### src/rtl/game_pkg.sv
// rtl/game_pkg.sv - shared channel indices, default debounce length and FIFO sizing helper
package game_pkg;

  localparam int CH_RIGHT   = 0;
  localparam int CH_DOWN    = 1;
  localparam int CH_LEFT    = 2;
  localparam int CH_UP      = 3;
  localparam int CH_RESTART = 4;

  // 10 ms at 100 MHz
  localparam int DEB_CYCLES_DEFAULT = 1000000;

  // Occupancy counter must represent 0..depth inclusive
  function automatic int fifo_occ_width(input int depth);
    return $clog2(depth) + 1;
  endfunction

endpackage

### src/rtl/game_input_ctrl_if.sv
// rtl/game_input_ctrl_if.sv - command valid/ready handshake between input controller and game kernel
interface game_input_ctrl_if #(
  parameter int N_BTN = 5
) ();

  logic             cmd_valid;
  logic             cmd_ready;
  logic [N_BTN-1:0] cmd_code;

  modport master (output cmd_valid, output cmd_code, input cmd_ready);
  modport slave  (input cmd_valid, input cmd_code, output cmd_ready);

endinterface

### src/rtl/btn_debounce.sv
// rtl/btn_debounce.sv - single-channel 2-FF synchroniser, debounce counter and press-edge pulse
module btn_debounce import game_pkg::*; #(
  parameter int DEB_CYCLES = DEB_CYCLES_DEFAULT
) (
  input  logic clk,
  input  logic rst_n,
  input  logic raw,
  output logic level,
  output logic press
);

  localparam int                CNT_W    = (DEB_CYCLES > 1) ? $clog2(DEB_CYCLES) : 1;
  localparam logic [CNT_W-1:0]  CNT_LAST = CNT_W'(DEB_CYCLES - 1);

  logic [1:0]       sync;
  logic [CNT_W-1:0] cnt;
  logic             level_d;

  // Two-stage synchroniser for the asynchronous pin
  always_ff @(posedge clk or negedge rst_n) begin
    if (!rst_n) sync <= 2'b00;
    else        sync <= {sync[0], raw};
  end

  // Accept a level change only after DEB_CYCLES consecutive differing samples
  always_ff @(posedge clk or negedge rst_n) begin
    if (!rst_n) begin
      cnt   <= '0;
      level <= 1'b0;
    end else if (sync[1] == level) begin
      cnt <= '0;
    end else if (cnt == CNT_LAST) begin
      level <= ~level;
      cnt   <= '0;
    end else begin
      cnt <= cnt + 1'b1;
    end
  end

  // Registered one-cycle pulse on the rising edge of the debounced level
  always_ff @(posedge clk or negedge rst_n) begin
    if (!rst_n) begin
      level_d <= 1'b0;
      press   <= 1'b0;
    end else begin
      level_d <= level;
      press   <= level & ~level_d;
    end
  end

endmodule

### src/rtl/game_input_ctrl.sv
// rtl/game_input_ctrl.sv - debounced button arbitration and command FIFO; GAME_INPUT_AUTO_REPEAT_EN adds held-move auto-repeat
module game_input_ctrl import game_pkg::*; #(
  parameter int N_BTN         = 5,
  parameter int DEB_CYCLES    = DEB_CYCLES_DEFAULT,
  parameter int FIFO_DEPTH    = 4,
  parameter int REPEAT_DELAY  = 50000000,
  parameter int REPEAT_PERIOD = 15000000
) (
  input  logic                                 CLK_100M,
  input  logic                                 RST_N,
  input  logic [N_BTN-1:0]                     btn_raw,
  input  logic                                 clr_ovf,
  game_input_ctrl_if.master                    cmd,
  output logic [N_BTN-1:0]                     btn_level,
  output logic [fifo_occ_width(FIFO_DEPTH)-1:0] fifo_count,
  output logic                                 ovf_flag,
  output logic                                 coll_flag
);

  localparam int OCC_W = fifo_occ_width(FIFO_DEPTH);
  localparam int PTR_W = $clog2(FIFO_DEPTH);

  if (N_BTN < 2) begin : g_bad_nbtn
    $error("game_input_ctrl: N_BTN must be at least 2");
  end
  if (FIFO_DEPTH < 2 || (FIFO_DEPTH & (FIFO_DEPTH - 1)) != 0) begin : g_bad_depth
    $error("game_input_ctrl: FIFO_DEPTH must be a power of two >= 2");
  end
  if (REPEAT_DELAY < 1 || REPEAT_PERIOD < 1) begin : g_bad_repeat
    $error("game_input_ctrl: repeat intervals must be positive");
  end

  logic [N_BTN-1:0] press;
  logic [N_BTN-1:0] press_all;
  logic [N_BTN-2:0] rep_move;

  for (genvar i = 0; i < N_BTN; i++) begin : g_ch
    btn_debounce #(.DEB_CYCLES(DEB_CYCLES)) u_deb (
      .clk   (CLK_100M),
      .rst_n (RST_N),
      .raw   (btn_raw[i]),
      .level (btn_level[i]),
      .press (press[i])
    );
  end

`ifdef GAME_INPUT_AUTO_REPEAT_EN
  logic [31:0]      rep_cnt [N_BTN-1];
  logic [N_BTN-2:0] rep_first;

  // Per-move repeat timers: first repeat after REPEAT_DELAY, then every REPEAT_PERIOD
  always_ff @(posedge CLK_100M or negedge RST_N) begin
    if (!RST_N) begin
      rep_move  <= '0;
      rep_first <= '1;
      for (int i = 0; i < N_BTN-1; i++) rep_cnt[i] <= '0;
    end else begin
      for (int i = 0; i < N_BTN-1; i++) begin
        rep_move[i] <= 1'b0;
        if (!btn_level[i] || press[N_BTN-1] || press[i]) begin
          rep_cnt[i]   <= '0;
          rep_first[i] <= 1'b1;
        end else if (rep_cnt[i] == (rep_first[i] ? 32'(REPEAT_DELAY - 1) : 32'(REPEAT_PERIOD - 1))) begin
          rep_move[i]  <= 1'b1;
          rep_cnt[i]   <= '0;
          rep_first[i] <= 1'b0;
        end else begin
          rep_cnt[i] <= rep_cnt[i] + 32'd1;
        end
      end
    end
  end
`else
  assign rep_move = '0;
`endif

  assign press_all = press | {1'b0, rep_move};

  logic [N_BTN-1:0] mem [FIFO_DEPTH];
  logic [PTR_W-1:0] rd_ptr, wr_ptr;
  logic [OCC_W-1:0] count_q;

  logic             restart, full, pop, do_push, ovf_set, coll_set;
  logic [N_BTN-2:0] moves, win;
  logic [N_BTN-1:0] push_code;

  // Arbitration: restart dominates, otherwise lowest-index move wins
  always_comb begin
    restart   = press_all[N_BTN-1];
    moves     = press_all[N_BTN-2:0];
    win       = moves & (~moves + 1'b1);
    full      = (count_q == OCC_W'(FIFO_DEPTH));
    pop       = cmd.cmd_valid & cmd.cmd_ready;
    do_push   = !restart && (|moves) && (!full || pop);
    ovf_set   = !restart && (|moves) && full && !pop;
    coll_set  = !restart && (|(moves & (moves - 1'b1)));
    push_code = restart ? {1'b1, {(N_BTN-1){1'b0}}} : {1'b0, win};
  end

  // FIFO pointers and occupancy; a restart collapses the queue to a single entry
  always_ff @(posedge CLK_100M or negedge RST_N) begin
    if (!RST_N) begin
      rd_ptr  <= '0;
      wr_ptr  <= '0;
      count_q <= '0;
    end else if (restart) begin
      rd_ptr  <= '0;
      wr_ptr  <= PTR_W'(1);
      count_q <= OCC_W'(1);
    end else begin
      if (pop)     rd_ptr <= rd_ptr + 1'b1;
      if (do_push) wr_ptr <= wr_ptr + 1'b1;
      case ({do_push, pop})
        2'b10:   count_q <= count_q + 1'b1;
        2'b01:   count_q <= count_q - 1'b1;
        default: count_q <= count_q;
      endcase
    end
  end

  // FIFO storage; contents are masked by cmd_valid so no reset is needed
  always_ff @(posedge CLK_100M) begin
    if (restart)      mem[0]      <= push_code;
    else if (do_push) mem[wr_ptr] <= push_code;
  end

  // Sticky flags; a set event in the same cycle beats the clear
  always_ff @(posedge CLK_100M or negedge RST_N) begin
    if (!RST_N) begin
      ovf_flag  <= 1'b0;
      coll_flag <= 1'b0;
    end else begin
      ovf_flag  <= ovf_set  | (ovf_flag  & ~clr_ovf);
      coll_flag <= coll_set | (coll_flag & ~clr_ovf);
    end
  end

  assign fifo_count    = count_q;
  assign cmd.cmd_valid = (count_q != '0);
  assign cmd.cmd_code  = cmd.cmd_valid ? mem[rd_ptr] : '0;

endmodule

### src/flat_wrapper.sv
// flat-port wrapper written by rule: the top's interface ports become plain ports
module game_input_ctrl_flat import game_pkg::*;
#(
  parameter int N_BTN         = 5,
  parameter int DEB_CYCLES    = DEB_CYCLES_DEFAULT,
  parameter int FIFO_DEPTH    = 4,
  parameter int REPEAT_DELAY  = 50000000,
  parameter int REPEAT_PERIOD = 15000000
)
  (CLK_100M, RST_N, btn_raw, clr_ovf, btn_level, fifo_count, ovf_flag, coll_flag, cmd_cmd_valid, cmd_cmd_code, cmd_cmd_ready);
  game_input_ctrl_if #(.N_BTN(N_BTN)) cmd_i ();
  input  logic CLK_100M;
  input  logic RST_N;
  input  logic [N_BTN-1:0] btn_raw;
  input  logic clr_ovf;
  output logic [N_BTN-1:0] btn_level;
  output logic [fifo_occ_width(FIFO_DEPTH)-1:0] fifo_count;
  output logic ovf_flag;
  output logic coll_flag;
  output wire logic [$bits(cmd_i.cmd_valid)-1:0] cmd_cmd_valid;
  output wire logic [$bits(cmd_i.cmd_code)-1:0] cmd_cmd_code;
  input wire logic [$bits(cmd_i.cmd_ready)-1:0] cmd_cmd_ready;
  assign cmd_cmd_valid = cmd_i.cmd_valid;
  assign cmd_cmd_code = cmd_i.cmd_code;
  assign cmd_i.cmd_ready = cmd_cmd_ready;
  game_input_ctrl #(.N_BTN(N_BTN), .DEB_CYCLES(DEB_CYCLES), .FIFO_DEPTH(FIFO_DEPTH), .REPEAT_DELAY(REPEAT_DELAY), .REPEAT_PERIOD(REPEAT_PERIOD)) u_core (.CLK_100M(CLK_100M), .RST_N(RST_N), .btn_raw(btn_raw), .clr_ovf(clr_ovf), .cmd(cmd_i), .btn_level(btn_level), .fifo_count(fifo_count), .ovf_flag(ovf_flag), .coll_flag(coll_flag));
endmodule
### config.mk
export PLATFORM = asap7
export DESIGN_NAME = game_input_ctrl_flat
export DESIGN_NICKNAME = d
export VERILOG_FILES = /design/src/rtl/game_pkg.sv /design/src/rtl/game_input_ctrl_if.sv /design/src/rtl/btn_debounce.sv /design/src/rtl/game_input_ctrl.sv /design/src/flat_wrapper.sv
export SDC_FILE = /design/constraint.sdc
export NUM_CORES = 1
export LEC_CHECK = 0
export ABC_CLOCK_PERIOD_IN_PS = 1570
export BUFFER_PORTS_ARGS = -buffer_cell BUFx4_ASAP7_75t_R
export CELL_PAD_IN_SITES_DETAIL_PLACEMENT = 1
export CELL_PAD_IN_SITES_GLOBAL_PLACEMENT = 2
export CORE_MARGIN = 1
export CORE_UTILIZATION = 47
export CORNER = WC
export DETAILED_ROUTE_END_ITERATION = 6
export PLACE_DENSITY = 0.83
export SLEW_MARGIN = 10
export SYNTH_ARGS = -nofsm -noshare
export SYNTH_HDL_FRONTEND = slang
export SYNTH_SLANG_ARGS = --single-unit
### constraint.sdc
# times in ps, capacitances in fF
create_clock -name CLK_100M -period 1570 [get_ports CLK_100M]
set_clock_uncertainty 20 [all_clocks]
set_input_delay 235.5 -clock CLK_100M [delete_from_list [all_inputs] [get_ports CLK_100M]]
set_output_delay 235.5 -clock CLK_100M [all_outputs]
set_load 3 [all_outputs]
# After elaboration in Yosys (flattened, before gate mapping)
# Memories as Yosys holds them, arrays and structs flattened.
# Cells that the tools add are included.
# Widths: inputs -> output; s select.
# word_totals
reg_bits,134
latch_bits,0
in_bits,9
mem_bits_rw,20
output_inout_bits,16
mem_bits_ro,0
mem_count,1
# op_classes
n_bitwise,29
mul,0
reduce_logical,21
shifts,0
n_div,0
addsub,11
n_lt_le_gt_ge,0
mux,26
n_eq_ne,13
# mem_list
memory,words,word_bits,read_ports,rd_clocked_by_memory_dff,wr,line_no,rtl
u_core.mem,4,5,1,0,1,game_input_ctrl.sv:79,logic [N_BTN-1:0] mem [FIFO_DEPTH];
# op_table
op,n
$mux 20,10
$add 20x1->20 const B,5
$eq 20x20->1 const B,5
$not 1->1,16
$mux 5,3
$mux 2,5
$reduce_and 2->1,5
$and 1x1->1,8
$and 4x4->4,2
$reduce_or 4->1,2
$mux 1,6
$pmux 3 s2,1
$reduce_bool 3->1,2
$eq 1x1->1,5
$logic_and 1x1->1,5
$reduce_or 5->1,1
$add 2x1->2 const B,2
$add 4x1->4 const B,1
$not 4->4,1
$reduce_bool 2->1,2
$sub 4x1->4 const B,1
$add 3x1->3 const B,1
$eq 3x3->1 const B,1
$logic_not 1->1,3
other kinds (6),7

# Depth between registers and ports, before layout
# Gate-level depths: netlist (run 1).
# depth
word_depth,9
depth_mapped,8
depth_no_buf,5

# By module
# A second synthesis (run 1) with hierarchy kept.
# unflattened
cells_unflattened,769
area_unflattened_um2,119.089
# by_module_without_submodules
mod,cells_each,instances,area_each_um2
btn_debounce,117,5,19.041
game_input_ctrl,184,1,23.882

# Least setup slack after synthesis (run 1)
# OpenSTA, ideal clock, no wires.
# synth_path
path_type,input to register
startpoint,input port cmd_cmd_ready
endpoint,memory u_core.mem[0][0]
arrival_ps,504.6
stages,7
n_path_buf,2
setup_slack_ps,1017.8
required_ps,1522.4
cell_sequence,NOR2x1 > AOI211x1 > AND3x1 > BUFx2 > NAND2x1 > OA211x2 > BUFx2
# synth_between
elab_chain_len,8
# synth_lines
item,line_no,rtl
start: declaration,flat_wrapper.sv:22,input wire logic [$bits(cmd_i.cmd_ready)-1:0] cmd_cmd_ready;
$and 1x1->1 *,game_input_ctrl.sv:93,pop = cmd.cmd_valid & cmd.cmd_ready;
$logic_or 1x1->1 *,game_input_ctrl.sv:94,do_push = !restart && (|moves) && (!full || pop);
$logic_and 1x1->1 *,game_input_ctrl.sv:94,
$mux 1 *,game_input_ctrl.sv:124,else if (do_push) mem[wr_ptr] <= push_code;
$mux 1 *,game_input_ctrl.sv:123,if (restart) mem[0] <= push_code;
$mux 1 (implied by the code) *,game_input_ctrl.sv:124,
$reduce_or 5->1 (no line),--,
$mux 2 (no line) / $mux 1 (equally long branches),--,
end: declaration,game_input_ctrl.sv:79,
# Mark *: on every way between the ends. The rest lies on a longest branch, timed or not.

# Worst setup path after layout (run 1)
# layout_path
startpoint,register u_core.rd_ptr[1]
endpoint,output port cmd_cmd_code[2]
# layout_between
elab_chain_len,2
# layout_lines
item,line_no,rtl
start: declaration,game_input_ctrl.sv:80,"logic [PTR_W-1:0] rd_ptr, wr_ptr;"
start signal: assignment,game_input_ctrl.sv:111,if (pop) rd_ptr <= rd_ptr + 1'b1;
$mem_v2 4x5,--,
$mux 5,game_input_ctrl.sv:140,assign cmd.cmd_code = cmd.cmd_valid ? mem[rd_ptr] : '0;
end: declaration,flat_wrapper.sv:21,output wire logic [$bits(cmd_i.cmd_code)-1:0] cmd_cmd_code;
# Every way passes these cells.

==> flow_summary_export.csv, run 1 <==
group,metric,value,unit
clock_network,hold_buffers,0,
timing,hold_viol_final,0,
global_routing,gr-max-usage-layer,"M2",
worst_setup_path,reg2reg_depth,5,
hold_path,min_from,"u_core.g_ch[0].u_deb.sync[0]",
place,place.gp.congestion,0.549,
synthesis,seq_area_frac_synth,53.4,%
worst_setup_path,end_kind,"output pin",
power,power,186,uW
job,drv_cap,0,
synthesis,syn_area_per_cell,0.152,um^2
finish,syn2layout_area_growth,14.7,%
global_routing,first_global_vias,6538,
clock_network,h-tree-depth,4,
global_routing,grtUsagem4,1.89,%
global_routing,grtUsagem2,18.9,%
timing,grt_setup_unrepaired,"false",
synthesis,netlist_top_cells_area,"DFFASRHQNx1 (48%), NAND2x1 (8.4%), AND3x1 (6.4%), DFFHQNx1 (5.5%), OR3x1 (4.5%)",
floorplanning,std_cell_rows,55,
clock_network,cts_tree,"built",
clock_network,clk_pin_slew_worst_paths,24,ps
timing,layout_setup_ws,826,ps
global_routing,grt_max_degree,89,
worst_setup_path,cp_slowest_cell,"DFFASRHQNx1",
floorplanning,die_y,17.0,um
synthesis,synth_top_area_share,47.9,%
floorplanning,initial_utilization,47.7,%
worst_setup_path,r2r_setup_slack,994,ps
synthesis,yosysMostFrequentCell,"DFFASRHQNx1",
synthesis,synth-main-ff-cell,"DFFASRHQNx1",
clock_network,cts_buffers,17,
route,drtAntennaViolNets,0,
finish,regArea,56.6,um^2
finish,nets,855,
place,hpwl,1.27,mm
synthesis,synth_cell_types,32,
hold_path,holdCritPathClass,"reg2reg",
hold_path,hold_path_depth,1,
synthesis,synth_common_cells,"DFFASRHQNx1 (134), NAND2x1 (102), AND3x1 (78)",
worst_setup_path,crit_top_cell,"BUFx6f",
worst_setup_path,reg2reg_to,"u_core.mem[0][1]",
synthesis,synth_seq_cells,154,
power,power_density,1530,nW/um^2
synthesis,netlist_instances,697,
timing,period_minus_slack,744,ps
timing,fin_tns_setup,0,ps
power,p_leak,1.25,uW
finish,multi_input_area,44.7,um^2
global_routing,grt_pass1_wl,3.08,mm
clock_network,clock-sinks,154,
timing,fin_crit_sh,47.4,%
route,drt_wl_total,1.82,mm
timing,relSlewSlack,34.9,%
route,drc,0,
worst_setup_path,cp-start-kind,"flop",
worst_setup_path,cp_top_family,"flip-flops",
clock_network,root_buffer,"BUFx4",
worst_setup_path,max_stage_delay,131,ps
synthesis,synth_area,106,um^2
clock_network,cts_setup_buffers,0,
worst_setup_path,worstPathRequired,1315,ps
route,viasPerCell,6.82,
worst_setup_path,crit_type,"reg2out",
timing,slew_viol_final,0,
place,place_ws,941,ps
global_routing,track_usage,8.11,%
floorplanning,dieWidth,17.0,um
route,drt_pass1_iterations,3,
worst_setup_path,crit_buf_inv,3,
global_routing,grt-ovfl-total,0,
global_routing,gr-usage-m3,17.0,%
synthesis,yosysTopAreaCell,"DFFASRHQNx1",
finish,drive_gt1_share,21.3,%
run_status,outcome,"finished clean",
floorplanning,ioPinCount,25,
floorplanning,die_area,290,um^2
worst_setup_path,critPathMaxFanout,10,
timing,tightest_slew,208,ps
finish,num_antenna_cells,0,
route,wl_per_cell,1.88,um
timing,fmax,1.34,GHz
hold_path,whs_endpoint,"u_core.g_ch[0].u_deb.sync[1]",
power,peakVddDrop,0.749,mV
timing,setup_viol,0,
synthesis,async_flop_share,87.0,%
clock_network,clk_latency,129,ps
clock_network,cts_resized,0,
floorplanning,core,222,um^2
finish,fillCellCount,1455,
worst_setup_path,rr_startpoint,"u_core.g_ch[4].u_deb.press",
worst_setup_path,arrival,488,ps
clock_network,cts_max_path_buffers,2,
route,drt_iter0_markers,125,
route,vias,6607,
worst_setup_path,path_cells,"BUFx6f > BUFx6f > NAND2x1 > OA211x2 > OA21x2 > BUFx4",
synthesis,ys_warn_count,1,
place,numPortBuffers,24,
-- cells by family after synthesis --
group	share of synthesized area, %
AOI/OAI and AO/OA	6.94
xor gates and xnor gates	3.93
adders and majority gates	0.124
buffers and inverters	4.45
DFF	53.4
other	0.0412
and+or+nand+nor	31.1
-- state kept, by name, indices dropped and copies added, names as in the netlist --
name and count:
u_core.coll_flag 1, u_core.fifo_count 3, u_core.g_ch.u_deb.cnt 100, u_core.g_ch.u_deb.level 5, u_core.g_ch.u_deb.level_d 5, u_core.g_ch.u_deb.press 5
u_core.g_ch.u_deb.sync 10, u_core.mem 20, u_core.ovf_flag 1, u_core.rd_ptr 2, u_core.wr_ptr 2
-- per-layer routing --
layer,wire [um],vias up,part of all wire [%]
M1,-,2522,-
M7,0,-,0
M5,28,0,1.5
M4,90,33,4.9
M3,952,215,52
M2,748,3837,41
M6,0,0,0
-- cell usage in the layout (no fill, tap or decap) --
| cell type | netlist | final |
|---|---|---|
| BUFx5 | 0 | 1 |
| OAI21x1 | 21 | 21 |
| OR4x1 | 24 | 24 |
| DFFASRHQNx1 | 134 | 134 |
| BUFx10 | 0 | 17 |
| AND5x1 | 1 | 1 |
| XOR2x2 | 20 | 20 |
| MAJx2 | 1 | 1 |
| DFFHQNx1 | 20 | 20 |
| XNOR2x2 | 6 | 6 |
| AND2x4 | 1 | 1 |
| OR3x1 | 54 | 54 |
| OA21x2 | 19 | 19 |
| AOI211x1 | 1 | 1 |
| AND2x2 | 34 | 34 |
| OA211x2 | 13 | 13 |
| INVx5 | 0 | 1 |
| INVx1 | 57 | 57 |
| NOR2x1 | 8 | 8 |
| AND3x1 | 78 | 78 |
| TIEHIx1 | 1 | 134 |
| AO21x1 | 6 | 6 |
| OR5x1 | 14 | 14 |
| NOR3x1 | 1 | 1 |
| AND4x1 | 16 | 16 |
| AO211x2 | 1 | 1 |
| BUFx4 | 0 | 24 |
| AND3x2 | 1 | 1 |
| BUFx4f | 0 | 3 |
| AO221x1 | 1 | 1 |
| NAND3x1 | 1 | 1 |
| OAI22x1 | 1 | 1 |
| BUFx6f | 0 | 3 |
| OR2x2 | 28 | 28 |
| NAND2x1 | 102 | 102 |
| AOI21x1 | 2 | 2 |
| INVx3 | 0 | 7 |
| BUFx24 | 0 | 3 |
-- final cells by class --
cell class                      count  share of cell area (%)
Multi-Input combinational cell    455                    36.7
Clock inverter                      8                   0.504
Sequential cell                   154                    46.6
Tap cell                          110                    2.64
Tie cell                          134                    4.82
Timing Repair Buffer               27                    2.39
Clock buffer                       24                    4.30
Inverter                           57                    2.05
-- worst max-delay path by stage --
| stage | slack, ps | endpoint | from | cells past startpoint |
|---|---|---|---|---|
| 4_1_cts | 805 | cmd_cmd_code[2] | u_core.rd_ptr[1] | 4 |
| 5_1_grt | 807 | cmd_cmd_code[2] | u_core.rd_ptr[1] | 6 |
| 2_1_floorplan | 1018 | u_core.mem[0][0] | cmd_cmd_ready | 7 |
| 6_report | 826 | cmd_cmd_code[2] | u_core.rd_ptr[1] | 6 |
| 3_5_place_dp | 941 | cmd_cmd_code[2] | u_core.rd_ptr[1] | 4 |
| 3_3_place_gp | 953 | cmd_cmd_code[1] | u_core.rd_ptr[1] | 4 |
-- stage by stage --
stage	hold WS, ps	cells	instance area, um^2	utilization (%)
after global placement	47.7	935	115	52.0
after floorplan	47.2	830	112	-
after CTS	43.9	967	121	54.6
after detailed placement	47.9	935	115	52.0
after global routing	46.6	969	122	54.7
final	41.5	969	122	54.7
-- where the power goes --
group	switching (uW)	internal, uW	leakage (uW)
sequential	3.22	60.9	0.307
clock	35.2	56.6	0.118
combinational	14.3	14.2	0.824
(Power assumes the default switching activity.)
==> inputs of run 2 (changes only) <==
--- a/config.mk
+++ b/config.mk
@@ -5,15 +5,15 @@
 export SDC_FILE = /design/constraint.sdc
 export NUM_CORES = 1
 export LEC_CHECK = 0
-export ABC_CLOCK_PERIOD_IN_PS = 1570
+export ABC_CLOCK_PERIOD_IN_PS = 597
 export BUFFER_PORTS_ARGS = -buffer_cell BUFx4_ASAP7_75t_R
 export CELL_PAD_IN_SITES_DETAIL_PLACEMENT = 1
 export CELL_PAD_IN_SITES_GLOBAL_PLACEMENT = 2
 export CORE_MARGIN = 1
-export CORE_UTILIZATION = 47
+export CORE_UTILIZATION = 40
 export CORNER = WC
 export DETAILED_ROUTE_END_ITERATION = 6
-export PLACE_DENSITY = 0.83
+export PLACE_DENSITY = 0.75
 export SLEW_MARGIN = 10
 export SYNTH_ARGS = -nofsm -noshare
 export SYNTH_HDL_FRONTEND = slang
==> constraint.sdc (replaced) <==
# times in ps, capacitances in fF
create_clock -name CLK_100M -period 597 [get_ports CLK_100M]
set_clock_uncertainty 20 [all_clocks]
set_input_delay 89.55 -clock CLK_100M [delete_from_list [all_inputs] [get_ports CLK_100M]]
set_output_delay 89.55 -clock CLK_100M [all_outputs]
set_load 3 [all_outputs]
==> run 2 against run 1 <==
- design area rose by 0.86%
- combinational power rose to 2.6 times the previous value
- clock-buffer cell count rose by 3
- die area rose by 15%
- non-clock buffer count rose by 20
- cell count rose by 3.0%
- clock power rose by 140%
- critical path type unchanged
- largest cell class unchanged
- largest power group unchanged
==> flow_summary_export.csv, run 2 (synthesis results as in run 1) <==
group,metric,value,unit
finish,reg_top3,"u_core.g_ch.u_deb.cnt (100), u_core.mem (20), u_core.g_ch.u_deb.sync (10)",
clock_network,clock-sinks,154,
route,drt_pass1_iterations,3,
worst_setup_path,max_stage_delay,85,ps
worst_setup_path,worstPathRequired,487,ps
worst_setup_path,crit_type,"reg2out",
place,hpwl,1.30,mm
finish,syn2layout_area_growth,15.6,%
worst_setup_path,arrival,457,ps
floorplanning,std_cell_rows,60,
place,place_ws,85.0,ps
finish,fin_util,46.6,%
power,peakVddDrop,2.40,mV
clock_network,cts_buffers,17,
finish,fillCellCount,1684,
job,drv_cap,0,
finish,multi_input_area,44.7,um^2
route,viasPerCell,6.61,
route,drtAntennaViolNets,0,
finish,num_antenna_cells,0,
worst_setup_path,rr_startpoint,"u_core.g_ch[2].u_deb.cnt[0]",
worst_setup_path,cp_top_family,"buffers and inverters",
hold_path,holdCritPathClass,"in2reg",
global_routing,first_global_vias,6385,
floorplanning,ioPinCount,25,
floorplanning,die_area,334,um^2
route,drt_wl_total,1.83,mm
timing,layout_setup_ws,30.3,ps
timing,fmax,1.76,GHz
worst_setup_path,cp_slowest_cell,"BUFx2",
finish,drive_gt1_share,23.0,%
power,p_leak,1.25,uW
route,drc,0,
clock_network,cts_max_path_buffers,2,
floorplanning,initial_utilization,40.3,%
timing,fin_crit_sh,94.9,%
timing,relSlewSlack,19.7,%
timing,tightest_slew,257,ps
timing,slew_viol_final,0,
worst_setup_path,path_cells,"BUFx2 > NAND2x1 > OA211x2 > OA21x2 > BUFx4",
worst_setup_path,end_kind,"output pin",
timing,hold_viol_final,0,
timing,grt_setup_unrepaired,"false",
clock_network,h-tree-depth,4,
finish,largest_reg_flops,100,
place,numPortBuffers,24,
global_routing,grt_max_degree,70,
global_routing,grt-ovfl-total,0,
worst_setup_path,crit_cells,5,
finish,nets,875,
timing,period_minus_slack,567,ps
finish,top_register,"u_core.g_ch.u_deb.cnt",
worst_setup_path,reg2reg_depth,5,
clock_network,clk_pin_slew_worst_paths,23,ps
finish,regArea,56.6,um^2
finish,layout_common_cells,"DFFASRHQNx1 (134), TIEHIx1 (134), NAND2x1 (102)",
worst_setup_path,crit_buf_inv,2,
worst_setup_path,cp-startpoint,"u_core.rd_ptr[1]",
floorplanning,core,263,um^2
power,power_density,3790,nW/um^2
clock_network,root_buffer,"BUFx4",
global_routing,track_usage,6.83,%
timing,setup_viol,0,
clock_network,clk_latency,124,ps
route,vias,6595,
run_status,outcome,"finished clean",
global_routing,grt_pass1_wl,3.05,mm
route,wl_per_cell,1.83,um
finish,instances_no_fill,998,
clock_network,cts_resized,0,
hold_path,hold_path_depth,3,
place,dp.cells,953,
clock_network,cts_tree,"built",
floorplanning,die_y,18.3,um
timing,fin_tns_setup,0,ps
clock_network,cts_setup_buffers,0,
hold_path,min_from,"btn_raw[2]",
floorplanning,dieWidth,18.3,um
route,drt_iter0_markers,140,
place,place.gp.congestion,0.525,
worst_setup_path,cp-start-kind,"flop",
worst_setup_path,critPathMaxFanout,22,
run 2: final cells by class:
class,instances,area share [%]
sequential,154,46.2
multi-input combinational,455,36.4
tie,134,4.78
clock buffer,27,4.05
timing repair buffer,47,3.44
tap,120,2.85
inverter,57,2.03
clock inverter,4,0.262
run 2: metrics by stage:
step / total power (uW) / instance area (um^2) / hold slack (ps)
floorplan: 225 / 112 / 41.3
detailed placement: 247 / 116 / 48.7
global route: 483 / 123 / 1.23
finish: 465 / 123 / 9.73
global placement: 246 / 116 / 47.2
CTS: 471 / 123 / 4.73
run 2: routing by layer:
metal	wire (um)	GRT usage (%)	up-vias
M1	-	-	2561
M2	783	16.0	3833
M3	938	14.0	165
M4	67	1.61	36
M5	39	1.83	0
M6	0	0	0
M7	0	0	-
run 2: report_power, final:
part           internal, uW  total (uW)  switching (uW)
Sequential              160         167            6.60
Combinational          35.9        76.4            39.7
Clock                   134         222            87.5
run 2: worst register-to-register path, stage delays in order (launching register included):
cell and delay (ps):
DFFASRHQNx1 116, OR5x1 87, OR5x1 91, OR4x1 86
XOR2x2 60, AND2x2 28
run 2: worst paths after layout:
check,end,slack [ps]
min reg2reg,u_core.g_ch[4].u_deb.sync[1],48
max in group asynchronous,u_core.g_ch[2].u_deb.cnt[19],362
max reg2reg,u_core.g_ch[2].u_deb.cnt[18],79
min in group asynchronous,u_core.rd_ptr[0],16
max,cmd_cmd_code[3],30
min,u_core.g_ch[2].u_deb.sync[0],10
run 2: timing repair:
| action | in CTS | in global routing |
|---|---|---|
| endpoints found under the setup margin | 0 | 0 |
| hold buffers | 13 | 1 |
| endpoints found under the hold margin | 73 | 4 |
==> inputs of run 3 (changes only) <==
--- a/config.mk
+++ b/config.mk
@@ -14,6 +14,7 @@
 export CORNER = WC
 export DETAILED_ROUTE_END_ITERATION = 6
 export PLACE_DENSITY = 0.75
+export RECOVER_POWER = 50
 export SLEW_MARGIN = 10
 export SYNTH_ARGS = -nofsm -noshare
 export SYNTH_HDL_FRONTEND = slang
==> run 3 against run 2 <==
- the run now ends with max-slew violations unresolved
- die area is the same
- core utilization is essentially flat
- cell count is the same
- global-route usage is the same
- combinational power is essentially flat
- clock power is essentially flat
- highest routed layer unchanged
- worst hold slack is essentially flat
- non-clock buffer count is the same
- power is essentially flat
- critical path depth is the same
- register-to-register slack is essentially flat
==> flow_summary_export.csv, run 3 (synthesis results as in run 1) <==
group,metric,value,unit
finish,syn2layout_area_growth,15.5,%
place,numPortBuffers,24,
worst_setup_path,cp_slowest_cell,"BUFx2",
finish,fin_util,46.5,%
worst_setup_path,critPathMaxFanout,22,
clock_network,h-tree-depth,4,
place,hpwl,1.30,mm
worst_setup_path,cp-start-kind,"flop",
worst_setup_path,crit_buf_inv,2,
finish,instances_no_fill,998,
route,drt_wl_total,1.83,mm
route,vias,6585,
finish,num_antenna_cells,0,
power,power,465,uW
timing,tightest_slew,506,ps
timing,fin_tns_setup,0,ps
global_routing,track_usage,6.83,%
worst_setup_path,cp-startpoint,"u_core.rd_ptr[1]",
route,wl_per_cell,1.83,um
finish,layout_common_cells,"DFFASRHQNx1 (134), TIEHIx1 (134), NAND2x1 (102)",
finish,fillCellCount,1682,
finish,nets,875,
timing,fin_crit_sh,94.9,%
power,p_leak,1.25,uW
run_status,violations,"max-slew violations",
floorplanning,dieWidth,18.3,um
worst_setup_path,max_stage_delay,85,ps
finish,drive_gt1_share,23.0,%
global_routing,grt_pass1_wl,3.05,mm
route,viasPerCell,6.60,
global_routing,first_global_vias,6385,
finish,largest_reg_flops,100,
timing,holdWs,9.69,ps
route,drtAntennaViolNets,0,
clock_network,clk_latency,124,ps
job,drv_cap,0,
clock_network,cts_max_path_buffers,2,
timing,relSlewSlack,-58.1,%
clock_network,cts_resized,0,
timing,period_minus_slack,567,ps
timing,fmax,1.76,GHz
route,drt_pass1_iterations,4,
place,dp.cells,953,
timing,grt_setup_unrepaired,"false",
timing,hold_viol_final,0,
timing,slew_viol_final,70,
finish,reg_top3,"u_core.g_ch.u_deb.cnt (100), u_core.mem (20), u_core.g_ch.u_deb.sync (10)",
place,place.gp.congestion,0.525,
worst_setup_path,path_cells,"BUFx2 > NAND2x1 > OA211x2 > OA21x2 > BUFx4",
clock_network,cts_buffers,17,
floorplanning,std_cell_rows,60,
finish,top_register,"u_core.g_ch.u_deb.cnt",
worst_setup_path,crit_type,"reg2out",
worst_setup_path,rr_startpoint,"u_core.g_ch[2].u_deb.cnt[0]",
clock_network,hold_buffers,13,
worst_setup_path,cp_top_family,"buffers and inverters",
hold_path,min_from,"btn_raw[2]",
power,power_density,3800,nW/um^2
clock_network,cts_tree,"built",
worst_setup_path,end_kind,"output pin",
timing,setup_viol,0,
floorplanning,initial_utilization,40.3,%
hold_path,holdCritPathClass,"in2reg",
floorplanning,core,263,um^2
floorplanning,ioPinCount,25,
route,drc,0,
global_routing,grt_max_degree,70,
clock_network,clk_pin_slew_worst_paths,23,ps
worst_setup_path,arrival,457,ps
global_routing,grt-ovfl-total,0,
worst_setup_path,r2r_setup_slack,79,ps
clock_network,root_buffer,"BUFx4",
clock_network,clock-sinks,154,
route,drt_iter0_markers,141,
floorplanning,die_area,334,um^2
run_status,outcome,"finished with violations",
worst_setup_path,worstPathRequired,487,ps
power,peakVddDrop,2.40,mV
floorplanning,die_y,18.3,um
clock_network,cts_setup_buffers,0,
run 3: metal layers:
layer  global-route usage [%]  vias to the layer above  routed length [um]
M2                       16.0                     3811                 783
M1                          -                     2561                   -
M3                       14.0                      175                 935
M7                          0                        -                   0
M6                          0                        0                   0
M5                       1.83                        0                  39
M4                       1.61                       38                  69
run 3: path summary, 6_finish.rpt:
check | to | depth (start not counted)
setup / recovery | cmd_cmd_code[3] | 5
setup reg to reg | u_core.g_ch[2].u_deb.cnt[18] | 5
min in group asynchronous | u_core.rd_ptr[0] | 3
hold / removal | u_core.g_ch[2].u_deb.sync[0] | 3
hold reg to reg | u_core.g_ch[4].u_deb.sync[1] | 1
max in group asynchronous | u_core.g_ch[2].u_deb.cnt[0] | 4
run 3: through the flow:
step / worst slack (ps) / instance area [um^2]
after global routing: 11.6 / 123
after CTS: 23.8 / 123
final: 30.3 / 123
after floorplan: 72.9 / 112
after global placement: 90.2 / 116
after detailed placement: 85.0 / 116
run 3: area by class of cell:
cell class | count | area (um^2) | area share [%]
sequential | 154 | 56.6 | 46.2
multi-input combinational | 455 | 44.7 | 36.4
tie | 134 | 5.86 | 4.78
clock buffer | 27 | 4.97 | 4.06
timing repair buffer | 47 | 4.10 | 3.34
tap | 120 | 3.50 | 2.86
inverter | 57 | 2.49 | 2.03
clock inverter | 4 | 0.321 | 0.262
run 3: worst reg2reg max path: cells and delay by family (launching register included):
family	cells	stage delay, ps
xor+xnor	1	60
flops	1	116
simple gates	4	291
run 3: power by group:
part / internal [uW] / total (uW) / switching (uW)
registers: 160 / 167 / 6.59
logic: 35.7 / 76.2 / 39.7
clock network: 134 / 222 / 87.5
total: 330 / 465 / 134
